$ cat src/rtl/pe_pkg.sv
// Shared definitions for the pe_* arbiter family: mode encodings, FSM state type
// and a constant-evaluable clog2 used to size index ports.
package pe_pkg;

    localparam logic PE_MODE_FIXED = 1'b0;
    localparam logic PE_MODE_RR    = 1'b1;

    typedef enum logic {
        ST_IDLE  = 1'b0,
        ST_GRANT = 1'b1
    } pe_state_t;

    // Smallest r with 2**r >= value; returns 1 for value <= 2 so ports never collapse to zero width.
    function automatic int clog2(input int value);
        int r;
        r = 1;
        while ((1 << r) < value) begin
            r = r + 1;
        end
        return r;
    endfunction

endpackage

$ cat src/rtl/pe_rot_scan.sv
// Combinational priority scan: starting at 'start' and moving downward (wrapping
// from 0 to N-1), the first set bit of req wins.
module pe_rot_scan
    import pe_pkg::*;
#(
    parameter  int N    = 8,
    localparam int IDXW = clog2(N)
) (
    input  logic [N-1:0]    req,
    input  logic [IDXW-1:0] start,
    output logic [N-1:0]    win,
    output logic [IDXW-1:0] idx,
    output logic            found
);

    always_comb begin
        int              j;
        logic [IDXW-1:0] jj;
        win   = '0;
        idx   = '0;
        found = 1'b0;
        j     = 0;
        jj    = '0;
        for (int k = 0; k < N; k++) begin
            j = int'(start) - k;
            if (j < 0) begin
                j = j + N;
            end
            jj = IDXW'(j);
            if (!found && req[jj]) begin
                found   = 1'b1;
                win[jj] = 1'b1;
                idx     = jj;
            end
        end
    end

endmodule

$ cat src/rtl/pe_arb_rr.sv
// Registered N-way arbiter, fixed priority (MSB highest) or round-robin, that
// holds each grant until ack and re-arbitrates on ack with no bubble.
module pe_arb_rr
    import pe_pkg::*;
#(
    parameter  int N    = 8,
    localparam int IDXW = clog2(N)
) (
    input  logic            clk,
    input  logic            rst,
    input  logic [N-1:0]    req,
    input  logic            mode,
    input  logic            ack,
    output logic [N-1:0]    gnt,
    output logic [IDXW-1:0] gnt_idx,
    output logic            gnt_valid,
    output logic            busy_none
);

    // Handshake: a grant is offered while gnt_valid=1 and is retired on any cycle
    // with ack=1; ack while gnt_valid=0 is ignored.

    pe_state_t       state, state_nxt;
    logic [IDXW-1:0] ptr, ptr_nxt;
    logic [IDXW-1:0] arb_ptr;
    logic [IDXW-1:0] scan_start;
    logic [N-1:0]    scan_win;
    logic [IDXW-1:0] scan_idx;
    logic            scan_found;
    logic [N-1:0]    gnt_nxt;
    logic [IDXW-1:0] idx_nxt;
    logic            valid_nxt;
    logic            busy_nxt;

    // The pointer moves past the retiring winner before the same-cycle re-arbitration.
    assign arb_ptr = (state == ST_GRANT && ack && mode == PE_MODE_RR)
                   ? ((gnt_idx == '0) ? IDXW'(N - 1) : gnt_idx - IDXW'(1))
                   : ptr;

    assign scan_start = (mode == PE_MODE_RR) ? arb_ptr : IDXW'(N - 1);

    pe_rot_scan #(.N(N)) u_scan (
        .req   (req),
        .start (scan_start),
        .win   (scan_win),
        .idx   (scan_idx),
        .found (scan_found)
    );

    always_comb begin
        state_nxt = state;
        ptr_nxt   = ptr;
        gnt_nxt   = gnt;
        idx_nxt   = gnt_idx;
        valid_nxt = gnt_valid;
        case (state)
            ST_IDLE: begin
                if (scan_found) begin
                    state_nxt = ST_GRANT;
                    gnt_nxt   = scan_win;
                    idx_nxt   = scan_idx;
                    valid_nxt = 1'b1;
                end else begin
                    gnt_nxt   = '0;
                    idx_nxt   = '0;
                    valid_nxt = 1'b0;
                end
            end
            ST_GRANT: begin
                if (ack) begin
                    ptr_nxt = arb_ptr;
                    if (scan_found) begin
                        gnt_nxt = scan_win;
                        idx_nxt = scan_idx;
                    end else begin
                        state_nxt = ST_IDLE;
                        gnt_nxt   = '0;
                        idx_nxt   = '0;
                        valid_nxt = 1'b0;
                    end
                end
            end
            default: begin
                state_nxt = ST_IDLE;
                gnt_nxt   = '0;
                idx_nxt   = '0;
                valid_nxt = 1'b0;
            end
        endcase
        busy_nxt = (state_nxt == ST_IDLE) && (req == '0);
    end

    always_ff @(posedge clk) begin
        if (rst) begin
            state     <= ST_IDLE;
            ptr       <= IDXW'(N - 1);
            gnt       <= '0;
            gnt_idx   <= '0;
            gnt_valid <= 1'b0;
            busy_none <= 1'b1;
        end else begin
            state     <= state_nxt;
            ptr       <= ptr_nxt;
            gnt       <= gnt_nxt;
            gnt_idx   <= idx_nxt;
            gnt_valid <= valid_nxt;
            busy_none <= busy_nxt;
        end
    end

endmodule

$ cat config.mk
export PLATFORM = asap7
export DESIGN_NAME = pe_arb_rr
export DESIGN_NICKNAME = d
export VERILOG_FILES = /design/src/rtl/pe_pkg.sv /design/src/rtl/pe_rot_scan.sv /design/src/rtl/pe_arb_rr.sv
export SDC_FILE = /design/constraint.sdc
export NUM_CORES = 1
export LEC_CHECK = 0
export BUFFER_PORTS_ARGS = -buffer_cell BUFx2_ASAP7_75t_R
export CAP_MARGIN = 40
export CORE_UTILIZATION = 50
export CORNER = BC
export CTS_CLUSTER_SIZE = 28
export DETAILED_ROUTE_END_ITERATION = 8
export PLACE_DENSITY_LB_ADDON = 0.25
export SYNTH_ARGS = -nofsm -noshare
export SYNTH_HDL_FRONTEND = slang
export SYNTH_SLANG_ARGS = --single-unit
export TNS_END_PERCENT = 10
$ cat constraint.sdc
# times in ps, capacitances in fF
create_clock -name clk -period 600 [get_ports clk]
set_clock_uncertainty 15 [all_clocks]
set_input_delay 30 -clock clk [delete_from_list [all_inputs] [get_ports clk]]
set_output_delay 30 -clock clk [all_outputs]
set_load 5 [all_outputs]
Word level (Yosys, flattened, before mapping)
Cells that the tools add are included.
{ "classes": {"magnitude_cmp": 24, "eq_ne": 2, "mux": 79, "n_reduce_logical": 29, "bitwise": 9, "addsub": 16} }
{ "ops": {"columns": ["operator", "n"], "rows": [
  ["2-to-1 mux 8 bit", 10],
  ["2-to-1 mux 3 bit", 21],
  ["bitwise OR 8 bit", 7],
  ["less-than comparator 3 x 4 -> 1 bit, second input constant", 8],
  ["less-than comparator 4 x 1 -> 1 bit, second input constant", 7],
  ["2-to-1 mux 1 bit", 28],
  ["adder 3 x 1 -> 3 bit, second input constant", 8],
  ["binary-select mux 1 bit (select 3 bit)", 8],
  ["demux 1 bit (select 3 bit)", 8],
  [">= comparator 3 x 1 -> 1 bit, second input constant", 8],
  ["logical AND 1 bit", 18],
  ["case mux 8 bit (2 select lines)", 1],
  ["subtractor 3 x 3 -> 4 bit, second input constant", 4],
  ["zero test 8 bit", 1],
  ["subtractor 3 x 2 -> 4 bit, second input constant", 2],
  ["zero test 1 bit", 7],
  ["case mux 3 bit (2 select lines)", 1],
  ["!= test 2 bit, second input constant", 2],
  ["case mux 1 bit (2 select lines)", 2],
  ["AND reduction 2 bit", 2],
  ["subtractor 3 x 1 -> 4 bit, second input constant", 1],
  ["zero test 3 bit", 1],
  ["less-than comparator 3 x 1 -> 1 bit, second input constant", 1],
  ["subtractor 3 x 1 -> 3 bit, second input constant", 1],
  ["NOT 1 bit", 2]
]} }
{ "totals": {"input_bits": 12, "regBits": 17, "wordCells": 165, "output_inout_bits": 13} }

Longest topological paths before layout
Gate-level depths: netlist of the first run.
{ "logic_depth": {"ltp_word": 35, "ltp_mapped": 13, "mapped_depth_nobuf": 10} }

Modules after synthesis
Synthesis of the first run repeated with hierarchy kept, for this count alone.
{ "hier_totals": {"hier_cells": 308, "area_unflattened_um2": 35.138} }
{ "modules_own_cells": {"columns": ["mod", "cells_each", "n_inst", "seq_area_each_um2", "area_per_inst_um2"], "rows": [
  ["pe_rot_scan", 213, 1, 0.000, 23.153],
  ["pe_arb_rr", 95, 1, 4.957, 11.985]
]} }

Worst setup path after synthesis of the first run
No wires, ideal clock.
{ "synth_timing": {"path_kind": "flip-flop to flip-flop", "start": "register gnt_idx[0]", "end": "register gnt_idx[2]", "setup_ps": 10.1, "setup_slack_ps": 266.6, "stages_incl_launch_ff": 12, "path_buffers": 1, "arrival_time_ps": 308.3, "t_required_ps": 574.9, "cell_sequence": "DFFHQNx1 > XOR2x1 > AND3x1 > OAI21x1 > OA211x2 > OR3x2 > AND2x2 > OA211x2 > BUFx6f > AO32x1 > OR4x1 > OA211x2"} }
{ "synth_via": {"elab_chain_cells": 33} }
{ "synth_rtl": {"columns": ["item", "line", "text"], "rows": [
  ["start, declared", "pe_arb_rr.sv:15", "output logic [IDXW-1:0] gnt_idx,"],
  ["start signal, assigned", "pe_arb_rr.sv:105", "gnt_idx <= idx_nxt;"],
  ["subtractor 3 x 1 -> 3 bit / zero test 3 bit (equally long branches)", "pe_arb_rr.sv:37", "? ((gnt_idx == '0) ? IDXW'(N - 1) : gnt_idx - IDXW'(1))"],
  ["2-to-1 mux 3 bit * (2 in series)", "pe_arb_rr.sv:37", null],
  ["2-to-1 mux 3 bit *", "pe_arb_rr.sv:40", "assign scan_start = (mode == PE_MODE_RR) ? arb_ptr : IDXW'(N - 1);"],
  ["parallel branches: the longest is 26 deep, another holds subtractor 3 x 1 -> 4 bit", null, null],
  ["2-to-1 mux 3 bit *", "pe_arb_rr.sv:58, pe_arb_rr.sv:72", null],
  ["2-to-1 mux 3 bit", "pe_arb_rr.sv:70", "if (ack) begin"],
  ["case mux 3 bit (2 select lines) *", "pe_arb_rr.sv:56", "case (state)"]
]} }
Every way passes the cells marked *. The select of a mux whose other input is x is not followed.
A chain may end at the register's enable or synchronous reset.

Final worst setup path of the first run
{ "layout_timing": {"start": "register gnt_idx[0]", "end": "register gnt[1]"} }
{ "layout_via": {"elab_chain_cells": 33} }
{ "layout_rtl": {"columns": ["item", "line", "text"], "rows": [
  ["subtractor 3 x 1 -> 3 bit / zero test 3 bit (equally long branches)", "pe_arb_rr.sv:37", null],
  ["2-to-1 mux 3 bit * (2 in series)", "pe_arb_rr.sv:37", null],
  ["2-to-1 mux 3 bit *", "pe_arb_rr.sv:40", null],
  ["parallel branches: the longest is 26 deep, another holds subtractor 3 x 1 -> 4 bit", null, null],
  ["2-to-1 mux 8 bit *", "pe_arb_rr.sv:58, pe_arb_rr.sv:72", null],
  ["2-to-1 mux 8 bit", "pe_arb_rr.sv:70", null],
  ["case mux 8 bit (2 select lines) *", "pe_arb_rr.sv:56", null],
  ["end signal, assigned", "pe_arb_rr.sv:104", "gnt <= gnt_nxt;"],
  ["end, declared", "pe_arb_rr.sv:14", "output logic [N-1:0] gnt,"]
]} }
Marked as above.

==> results of run 1 <==
## path summary, 6_finish.rpt
| check | to | cells past startpoint | start | slack [ps] |
|---|---|---|---|---|
| hold / removal | gnt[7] | 2 | rst | 9 |
| hold reg to reg | gnt[7] | 1 | gnt[7] | 30 |
| setup reg to reg | gnt[1] | 10 | gnt_idx[0] | 230 |
| setup / recovery | gnt[1] | 10 | gnt_idx[0] | 230 |
## kinds of logic after synthesis
family / synth area share
xor gates and xnor gates: 0.02468
and+or+nand+nor: 0.3235
buffers and inverters: 0.08947
AOI/OAI and AO/OA: 0.4125
DFF: 0.1498
## flip-flops by register name, summed over array words and instances (netlist names)
signal and cells:
state 1, gnt_valid 1, gnt_idx 3, gnt 8
ptr 3, busy_none 1
## cell type report
cell class / count / area [µm²]
well taps: 58 / 1.691
inverters: 32 / 1.516
multi-input cells: 226 / 25.17
flip-flops and latches: 17 / 4.957
repair buffers: 24 / 1.750
fillers: 368 / 28.05
clock buffers: 4 / 0.2916
## routing by layer
| layer | up-vias | global-route usage | routed length (µm) |
|---|---|---|---|
| M7 | - | 0 | 0 |
| M6 | 0 | 0 | 0 |
| M5 | 0 | 0.01522 | 13 |
| M4 | 26 | 0.02109 | 117 |
| M3 | 304 | 0.1845 | 380 |
| M2 | 1519 | 0.2230 | 259 |
| M1 | 1125 | - | - |
## power by group
group	leakage [µW]	internal [µW]	switching (µW)
Sequential	0.00261	47.3	4.55
Clock	0.000174	8.92	13.8
Combinational	0.0199	43.0	56.7
Total	0.0227	99.2	75.1
## cells in the mapped netlist, types with 2 or more instances
cell type,instances,share of area
AND2x2,15,0.040
BUFx2,5,0.011
OAI21x1,8,0.028
AO21x1,19,0.050
BUFx3,4,0.011
OA31x2,8,0.053
OA211x2,13,0.046
NAND2x1,11,0.029
AOI22x1,2,0.0088
AND4x1,5,0.015
NOR2x1,6,0.016
OR3x2,3,0.0093
XNOR2x2,3,0.015
AOI21x1,10,0.035
OR5x1,2,0.0071
OA21x2,19,0.059
DFFHQNx1,17,0.15
AND3x1,24,0.063
AND4x2,3,0.011
AO32x1,13,0.046
AO221x1,11,0.048
NOR3x1,3,0.015
OR2x2,6,0.016
INVx1,29,0.038
AO22x1,3,0.012
OR4x1,3,0.0093
BUFx6f,5,0.022
OR3x1,22,0.058
## metrics by stage
step / hold WS (ps) / cell area (µm²) / instances
floorplan: 25.73 / 33.08 / 289
detailed placement: 29.69 / 35.08 / 357
finish: 9.010 / 35.37 / 361
global placement: 27.38 / 35.08 / 357
CTS: 9.502 / 35.37 / 361
global route: 10.26 / 35.37 / 361
==> key figures, run 1 <==
Status
  – Status: completed

Route
  – Routed vias: 2974
  – Drt pass-1 iters: 4
  – Via/cell ratio: 8.238
  – Total wire length: 771 µm
  – Wirelength per Cell: 2.136 µm
  – Number of nets with antenna violations after routing: 0
  – DR iter-0 viols: 95
  – DRC errors left: 0

GRT
  – First-pass GRT wire length: 1215 µm
  – Vias in the first global route: 2545
  – Global route overflow: 0
  – Total GRT Usage: 0.09224
  – Largest net degree at the start of global routing: 24

STA
  – Worst slew pin tran: 148.3 ps
  – Fmax: 2.704 GHz
  – Slew headroom: 0.5364
  – Final period util: 0.6163
  – RSZ-0062 raised after global routing: no
  – Tmin final: 369.8 ps
  – Final Setup Violations: 0
  – Final-report max-slew violation count: 0
  – Setup tns final: 0 ps
  – Final setup margin: 230.2 ps
  – Fin. Hold Viols: 0

Setup path
  – Critical Path Sink Type: flip-flop
  – Slowest stage delay, CP: 57 ps
  – Most frequent CP cell: AO221x1
  – Worst setup path category: reg2reg
  – Critical path cell sequence: NAND2x1 > XNOR2x2 > OA211x2 > AOI22x1 > AO221x1 > AND4x2 > AND2x2 > AND3x1 > AO221x1 > OA31x2
  – Worst Path Required: 611 ps
  – Worst Path Arrival: 381 ps
  – CP bufs+invs: 0
  – Crit Path Max Fanout: 14
  – Crit path max-delay family: compound AO/OA/AOI/OAI gates
  – Worst path slowest cell: DFFHQNx1
  – Startpoint Class: flip-flop

Floorplanning
  – Initial Utilization: 0.5216
  – Die W: 10.13 µm
  – Rows: 29
  – Die height: 10.13 µm
  – Core box area: 63.42 µm²
  – # IOs: 25
  – Die area: 102.7 µm²

Logic synthesis
  – Cells after synthesis: 289
  – Post-Syn Nets: 301
  – Post-synth ARST share: 0
  – Post-Synthesis Cell Area: 33.08 µm²
  – Ys flop type: DFFHQNx1
  – Synthesis Warnings: 1
  – Distinct cells, synth: 45
  – Post-synthesis sequential area ratio: 0.1498
  – Syn_area_per_cell: 0.1145 µm²
  – Synthesis-stage register bit count: 17

Power and ir drop
  – P_leak: 0.02268 µW
  – VDD IR max: 0.9364 mV
  – Power per Cell Area: 4928 nW/µm²
  – Post-layout total power: 174.3 µW

Clocking
  – CTS buffer count: 3
  – H-tree Lvls: 1
  – Root Driver: BUFx2
  – Cells resized by post-CTS repair: 0
  – Reg clk slew, reported paths: 23 ps
  – Worst skew pair latency: 33 ps
  – Clock tree sinks: 17
  – TritonCTS clock tree: built
  – CTS Buffer Depth: 2
  – CTS Hold Bufs: 0
  – Number of post-CTS setup repair buffers: 0

Hold path
  – Worst Hold Class: in2reg

Final layout
  – Commonest cells after routing, fill and taps aside: INVx1, BUFx2, AND3x1, OR3x1
  – Post-layout net count: 316
  – Final design utilization: 0.5577
  – Most common cell after layout, fill and taps aside: INVx1
  – # diodes: 0
  – Share of cells above drive strength 1: 0.3630
  – Syn-to-layout area delta: 6.919%

Placed design
  – I/O Buffers: 24
  – Final Wtd Congestion: 0.5744
  – Post-Place Setup Slack: 232.3 ps
  – DP HPWL: 589.2 µm

Job
  – MaxCap Viol Count: 0
(Power assumes the default switching activity.)
==> inputs of run 2 (changes only) <==
ABC_AREA = 1   (was unset)
clock period = 380 ps   (was 600 ps; I/O delays follow)
==> run 2 against run 1 <==
Against the previous run: sequential share of layout area is 2.8 points lower; register-to-register slack worse by 220 ps; via count is 3.0% lower; synthesized cell count is 30% higher; clock-buffer cell count stayed put; final area is 26% higher; critical path type unchanged; largest cell class unchanged; largest power group unchanged; highest routed layer unchanged.
==> key figures, run 2 <==
STA
  – RSZ-0062 raised after global routing: no
  – Fmax: 2.726 GHz (+0.81%)
  – Final period util: 0.9653 (+0.3490)
  – Fin. Hold Viols: 0 (unchanged)
  – Tmin final: 366.8 ps (-2.980 ps)
  – Final-report max-slew violation count: 0 (unchanged)
  – Setup tns final: 0 ps (unchanged)
  – Final Setup Violations: 0 (unchanged)
  – Worst slew pin tran: 84.24 ps (-64.11 ps)
  – Slew headroom: 0.7368 (+0.2004)

Setup path
  – Critical R2R Capture: gnt_idx[0]
  – Worst Path Arrival: 375 ps (-5 ps)
  – R2R cell count: 16 (+6)
  – Startpoint Class: flip-flop
  – Worst setup path category: reg2reg
  – Critical Path Sink Type: flip-flop
  – R2R setup slack: 13 ps (-217 ps)
  – Crit Path Max Fanout: 9 (-5)
  – R2r startpoint: state
  – Worst Path Required: 389 ps (-223 ps)

Placed design
  – DP Area: 43.86 µm² (+25%)
  – I/O Buffers: 24 (unchanged)
  – DP HPWL: 621.8 µm (+5.5%)
  – Final Wtd Congestion: 0.5374 (-6.4%)

Hold path
  – Worst Hold Path EP: ptr[1]
  – WHS Path Cells: 3 (+1)
  – Worst hold start: rst
  – Worst Hold Class: in2reg

Logic synthesis
  – Post-synthesis simple-gate area fraction: 0.5574 (+0.2339)
  – Post-Syn Nets: 388 (+29%)
  – Main combinational cell family by area after synthesis: simple AND/OR/NAND/NOR gates
  – Synthesis-stage register bit count: 17 (unchanged)
  – Area fraction in compound gates after synthesis: 0.1968 (-0.2157)
  – Commonest cells in the netlist: NAND2x1, NOR2x1, INVx1
  – Cells after synthesis: 376 (+30%)
  – Synthesis Warnings: 1 (unchanged)
  – Ranking of synthesized cells by area: NAND2x1, NOR2x1, DFFHQNx1
  – Ys flop type: DFFHQNx1
  – Post-synth ARST share: 0 (unchanged)
  – Post-synthesis sequential area ratio: 0.1244 (-0.02549)
  – Post-synthesis adder-cell area fraction: 0 (unchanged)
  – Area leader, netlist: NAND2x1
  – Post-Synthesis Cell Area: 39.86 µm² (+20%)
  – Count leader, synth: NAND2x1
  – Syn_area_per_cell: 0.1060 µm² (-7.4%)
  – Post-synth top area share: 0.2326 (+0.08278)
  – Distinct cells, synth: 29 (-36%)
  – XOR/XNOR Fraction of Synth Area: 0.03219 (+0.007507)

Final layout
  – FF+latch area: 4.972 µm² (+0.29%)
  – Multi-input gate area: 31.35 µm² (+25%)
  – Syn-to-layout area delta: 11.37%
  – Final design utilization: 0.5802 (+0.02252)
  – Commonest cells after routing, fill and taps aside: NAND2x1, NOR2x1, INVx1, AOI21x1, BUFx2
  – # diodes: 0 (unchanged)
  – Share of cells above drive strength 1: 0.2146 (-0.1484)
  – Biggest register: gnt
  – Largest registers: gnt x8, gnt_idx x3, ptr x3
  – Max reg flops: 8 (unchanged)
  – Post-layout net count: 423 (+34%)
  – Filler cells: 426 (+16%)
  – Most common cell after layout, fill and taps aside: NAND2x1
  – Fin area: 44.40 µm² (+26%)

Route
  – DR iter-0 viols: 39 (-59%)
  – Number of nets with antenna violations after routing: 0 (unchanged)
  – Total wire length: 746 µm (-3.2%)
  – DRC errors left: 0 (unchanged)
  – M4 wire len: 45 µm (-62%)
  – DR WL M3: 376 µm (-1.1%)
  – Routed vias: 2886 (-3.0%)
  – Wirelength per Cell: 1.574 µm (-26%)
  – Via/cell ratio: 6.089 (-26%)
  – Drt pass-1 iters: 3 (-1)
  – WL M2: 312 µm (+20%)

Floorplanning
  – Rows: 32 (+10%)
  – Die area: 119.4 µm² (+16%)
  – Die height: 10.93 µm (+7.8%)
  – Initial Utilization: 0.5210 (-0.0006459)
  – Die W: 10.93 µm (+7.8%)
  – Core box area: 76.52 µm² (+21%)
  – # IOs: 25 (unchanged)

Status
  – Status: completed

Clocking
  – CTS buffer count: 3 (unchanged)
  – CTS Buffer Depth: 2 (unchanged)
  – Worst skew pair latency: 34 ps (about the same)
  – H-tree Lvls: 1 (unchanged)
  – TritonCTS clock tree: built
  – Root Driver: BUFx2
  – Reg clk slew, reported paths: 24 ps (+2 ps)
  – Number of post-CTS setup repair buffers: 0 (unchanged)
  – Clock tree sinks: 17 (unchanged)

GRT
  – First-pass GRT wire length: 1281 µm (+5.4%)
  – Largest net degree at the start of global routing: 15 (-38%)
  – Total GRT Usage: 0.08026 (-0.01198)
  – Vias in the first global route: 2827 (+11%)
  – Global route overflow: 0 (unchanged)

Power and ir drop
  – VDD IR max: 1.982 mV (+110%)
  – Post-layout total power: 305.9 µW (+76%)
  – P_leak: 0.02750 µW (+21%)
  – Power per Cell Area: 6890 nW/µm² (+40%)

Job
  – MaxCap Viol Count: 0 (unchanged)
-- run 2: cell types whose count changed after synthesis, moves of 19 or more --
cell / before / now
AND3x1: 24 / 4
AOI21x1: 10 / 29
INVx1: 29 / 49
NAND2x1: 11 / 106
NOR2x1: 6 / 60
OR3x1: 22 / 1
-- run 2: through the flow --
stage / hold slack, ps / setup WS, ps / std cells
3_5_place_dp: 30.23 / 9.350 / 469
2_1_floorplan: 8.834 / 42.14 / 376
5_1_grt: 8.244 / 0.9108 / 474
3_3_place_gp: 30.06 / 14.16 / 469
6_report: 6.855 / 13.18 / 474
4_1_cts: 7.487 / 9.875 / 474
-- run 2: worst max path at each step --
stage	slack [ps]	to	from
after detailed placement	9	gnt_idx[0]	state
after global routing	0.9	gnt_idx[0]	state
final	13	gnt_idx[0]	state
after global placement	14	gnt[7]	state
after floorplan	42	gnt_idx[1]	gnt_idx[0]
after CTS	10	gnt_idx[0]	state
-- run 2: area by class of cell --
cell class | instances | share of cell area
clock buffer | 4 | 0.01018
inverter | 52 | 0.05452
multi-input combinational | 296 | 0.7061
sequential | 17 | 0.1120
tap | 64 | 0.04204
timing repair buffer | 41 | 0.07521
-- run 2: where the power goes --
group | total, µW | internal [µW] | leakage (µW) | switching (µW)
sequential | 77.5 | 74.0 | 0.00265 | 3.49
combinational | 176 | 58.5 | 0.0245 | 118
clock | 52.4 | 28.5 | 0.000359 | 23.9
-- run 2: cells by family (layout without fill, tap and decap cells) --
logic type	count (synthesis)	count (layout)
xor+xnor	8	8
compound gates	72	72
simple gates	216	216
flops	17	17
buf+inv	63	97
-- run 2: metal layers --
layer  part of all wire  GRT usage  up-vias
M1                    -          -     1235
M2                 0.42     0.1895     1541
M3                 0.50     0.1672       97
M4                0.060    0.01662       13
M5                0.017    0.01208        0
M6                    0          0        0
M7                    0          0        -
-- run 2: critical path, cell delays in order, from the launching register on --
cell,delay (ps)
DFFHQNx2,57
BUFx3,22
OAI21x1,14
AOI21x1,25
INVx3,21
BUFx3,21
AOI21x1,10
OAI21x1,19
NAND2x2,13
INVx1,27
NAND2x2,25
NOR2x1,22
NOR2x1,10
AND2x2,18
NAND3x1,13
NAND2x1,9
AOI21x1,9
-- run 2: timing repair --
item | in CTS | in global routing
hold buffers | 1 | 0
hold endpoints to repair | 4 | 0
setup endpoints to repair | 0 | 10
gates resized for setup | 0 | 1
==> inputs of run 3 (changes only) <==
RECOVER_POWER = 100   (was unset)
SYNTH_HIERARCHICAL = 1   (was unset)
SYNTH_MINIMUM_KEEP_SIZE = 0   (was unset)
==> run 3 against run 2 <==
Against the previous run: first-iteration DRC count decreased by 21%; largest cell class unchanged; clock-buffer cell count unchanged; critical endpoint is now gnt[3]; setup slack lost 8.2 ps.
==> key figures, run 3 <==
Final layout
  – Biggest register: gnt
  – Filler cells: 475 (+12%)
  – Most common cell after layout, fill and taps aside: NOR2x1
  – Commonest cells after routing, fill and taps aside: NOR2x1, NAND2x1, NAND3x1
  – Syn-to-layout area delta: 17.30%
  – Max reg flops: 8 (unchanged)
  – Post-layout net count: 464 (+9.7%)
  – Largest registers: gnt x8, gnt_idx x3, ptr x3
  – # diodes: 0 (unchanged)
  – Final Non-Filler Cells: 517 (+9.1%)
  – Final design utilization: 0.6141 (+0.03386)
  – Share of cells above drive strength 1: 0.2882 (+0.07361)

Logic synthesis
  – Area leader, netlist: NOR2x1
  – Post-Syn Nets: 404 (+4.1%)
  – Distinct cells, synth: 28 (-3.4%)
  – Ys flop type: DFFHQNx1
  – Post-Synthesis Cell Area: 42.82 µm² (+7.4%)
  – Post-synthesis sequential area ratio: 0.1158 (-0.008596)
  – Ranking of synthesized cells by area: NOR2x1, NAND2x1, NAND3x1
  – Synthesis-stage register bit count: 17 (unchanged)
  – Post-synth ARST share: 0 (unchanged)
  – Count leader, synth: NOR2x1
  – Post-synth top area share: 0.1879 (-0.04468)
  – Syn_area_per_cell: 0.1092 µm² (+3.0%)
  – Commonest cells in the netlist: NOR2x1, NAND2x1, NAND3x1
  – Cells after synthesis: 392 (+4.3%)
  – Synthesis Warnings: 33 (+32)

Floorplanning
  – Die area: 126.7 µm² (+6.1%)
  – Die W: 11.25 µm (+3.0%)
  – Core box area: 81.79 µm² (+6.9%)
  – Rows: 33 (+3.1%)
  – Initial Utilization: 0.5235 (+0.002560)
  – # IOs: 25 (unchanged)
  – Die height: 11.25 µm (+3.0%)

Setup path
  – Crit Path Max Fanout: 11 (+2)
  – Critical Path Sink Type: flip-flop
  – Critical R2R Capture: gnt[3]
  – Worst Path Required: 392 ps (+3 ps)
  – Worst Path Arrival: 387 ps (+12 ps)
  – R2R cell count: 20 (+4)
  – R2R setup slack: 5 ps (-8 ps)
  – Worst setup path category: reg2reg
  – Startpoint Class: flip-flop
  – R2r startpoint: state

GRT
  – Largest net degree at the start of global routing: 24 (+9)
  – First-pass GRT wire length: 1401 µm (+9.4%)
  – Vias in the first global route: 3107 (+9.9%)
  – Total GRT Usage: 0.08461 (+0.004350)
  – Global route overflow: 0 (unchanged)

Route
  – Via/cell ratio: 6.203 (+1.9%)
  – Routed vias: 3207 (+11%)
  – Total wire length: 836 µm (+12%)
  – Wirelength per Cell: 1.617 µm (+2.7%)
  – DRC errors left: 0 (unchanged)
  – M4 wire len: 47 µm (+4.4%)
  – DR WL M3: 456 µm (+21%)
  – Drt pass-1 iters: 3 (unchanged)
  – DR iter-0 viols: 31 (-21%)
  – Top routing layer in use: M5
  – Number of nets with antenna violations after routing: 0 (unchanged)
  – WL M2: 319 µm (+2.2%)

STA
  – RSZ-0062 raised after global routing: yes
  – Final-report max-slew violation count: 0 (unchanged)
  – Fin. Hold Viols: 0 (unchanged)
  – Worst slew pin tran: 94.57 ps (+10.33 ps)
  – Tmin final: 375.0 ps (+8.156 ps)
  – Hold_ws: 0.5679 ps (-6.288 ps)
  – Final setup margin: 5.026 ps (-8.156 ps)
  – Final period util: 0.9868 (+0.02146)
  – Fmax: 2.667 GHz (-2.2%)
  – Final Setup Violations: 0 (unchanged)
  – Slew headroom: 0.7045 (-0.03229)

Job
  – MaxCap Viol Count: 0 (unchanged)

Hold path
  – Worst hold start: req[4]
  – Worst Hold Path EP: busy_none
  – WHS Path Cells: 4 (+1)
  – Worst Hold Class: in2reg

Placed design
  – I/O Buffers: 24 (unchanged)
  – Dpl cells: 495 (+5.5%)
  – Final Wtd Congestion: 0.5419 (+0.84%)
  – Post-Place Setup Slack: -6.199 ps (-15.55 ps)
  – DP HPWL: 690 µm (+11%)

Clocking
  – Reg clk slew, reported paths: 22 ps (-2 ps)
  – Worst skew pair latency: 34 ps (about the same)
  – H-tree Lvls: 1 (unchanged)
  – Clock tree sinks: 17 (unchanged)
  – CTS Buffer Depth: 2 (unchanged)
  – TritonCTS clock tree: built
  – Root Driver: BUFx2
  – CTS buffer count: 3 (unchanged)

Status
  – Status: completed

Power and ir drop
  – Post-layout total power: 344.7 µW (+13%)
  – Power per Cell Area: 6862 nW/µm² (-0.41%)
  – VDD IR max: 2.407 mV (+21%)
  – P_leak: 0.03348 µW (+22%)
## run 3: changes by cell type in the layout (fill, tap and decap cells not counted), moves of 9 or more
| cell | before | now |
|---|---|---|
| AND3x2 | 0 | 11 |
| NOR3x1 | 10 | 1 |
| OAI21x1 | 19 | 33 |
| BUFx6f | 2 | 11 |
| BUFx3 | 14 | 31 |
| NAND2x1 | 106 | 75 |
| OA21x2 | 10 | 1 |
| INVx1 | 49 | 33 |
| AOI21x1 | 29 | 19 |
| NAND3x1 | 12 | 36 |
| NOR2x1 | 60 | 89 |
## run 3: worst max-delay path by stage
stage / startpoint / slack [ps] / cells past startpoint / end
after detailed placement: state / -6 / 19 / gnt[6]
after CTS: state / -0.4 / 19 / gnt[5]
after global placement: state / -1 / 19 / gnt[3]
after floorplan: state / -3 / 19 / gnt[6]
final: state / 5 / 20 / gnt[3]
after global routing: state / -8 / 20 / gnt[3]
## run 3: layout make-up
type                       count  area, µm²  share of cell area
tap                           66      1.925             0.03832
sequential                    17      4.986             0.09927
clock buffer                   4     0.4520            0.008999
inverter                      41      1.925             0.03832
timing repair buffer          72      6.503              0.1295
multi-input combinational    317      34.44              0.6856
## run 3: power by group
group | leakage (µW) | switching [µW] | total [µW] | internal, µW
logic | 0.0304 | 136 | 214 | 78.4
clock network | 0.000359 | 23.0 | 51.4 | 28.4
registers | 0.00268 | 4.58 | 79.3 | 74.7
total | 0.0335 | 163 | 345 | 182
## run 3: cells by family after synthesis
logic type	synth area share
AOI/OAI and AO/OA	0.1726
buffers and inverters	0.09397
DFF	0.1158
and+or+nand+nor	0.5914
xor gates and xnor gates	0.02622
## run 3: routing by layer
| metal | global-route usage | up-vias |
|---|---|---|
| M7 | 0 | - |
| M6 | 0 | 0 |
| M5 | 0.007038 | 0 |
| M4 | 0.01646 | 15 |
| M3 | 0.1930 | 125 |
| M2 | 0.1861 | 1708 |
| M1 | - | 1359 |
## run 3: timing repair
item / 4_1_cts / 5_1_grt
hold buffers: 4 / 2
setup endpoints to repair: 5 / 11
pin swaps: 0 / 11
setup buffers: 1 / 10
cloned: 0 / 1
hold endpoints to repair: 3 / 2
resized for setup: 1 / 7
## run 3: per-stage QoR
step / area, µm² / TNS [ps]
6_report: 50.23 / 0
5_1_grt: 50.23 / -47.60
4_1_cts: 48.73 / -0.4416
3_5_place_dp: 47.78 / -33.61
3_3_place_gp: 47.78 / -2.481
2_1_floorplan: 43.11 / -5.015
## run 3: worst max-delay path, cell delays in order (launching register included)
cell and delay, ps:
DFFHQNx2 47, INVx2 11, NAND3x2 13, AND2x4 19
OAI21x1 23, BUFx6f 20, BUFx3 13, NAND2x1 9
XOR2x2 27, INVx2 12, NOR2x1 11, AOI21x1 14
INVx2 12, NOR3x2 18, BUFx6f 22, NAND3x1 9
NAND2x1 12, NOR2x1 13, NAND2x2 9, AO21x1 14
AND3x2 19
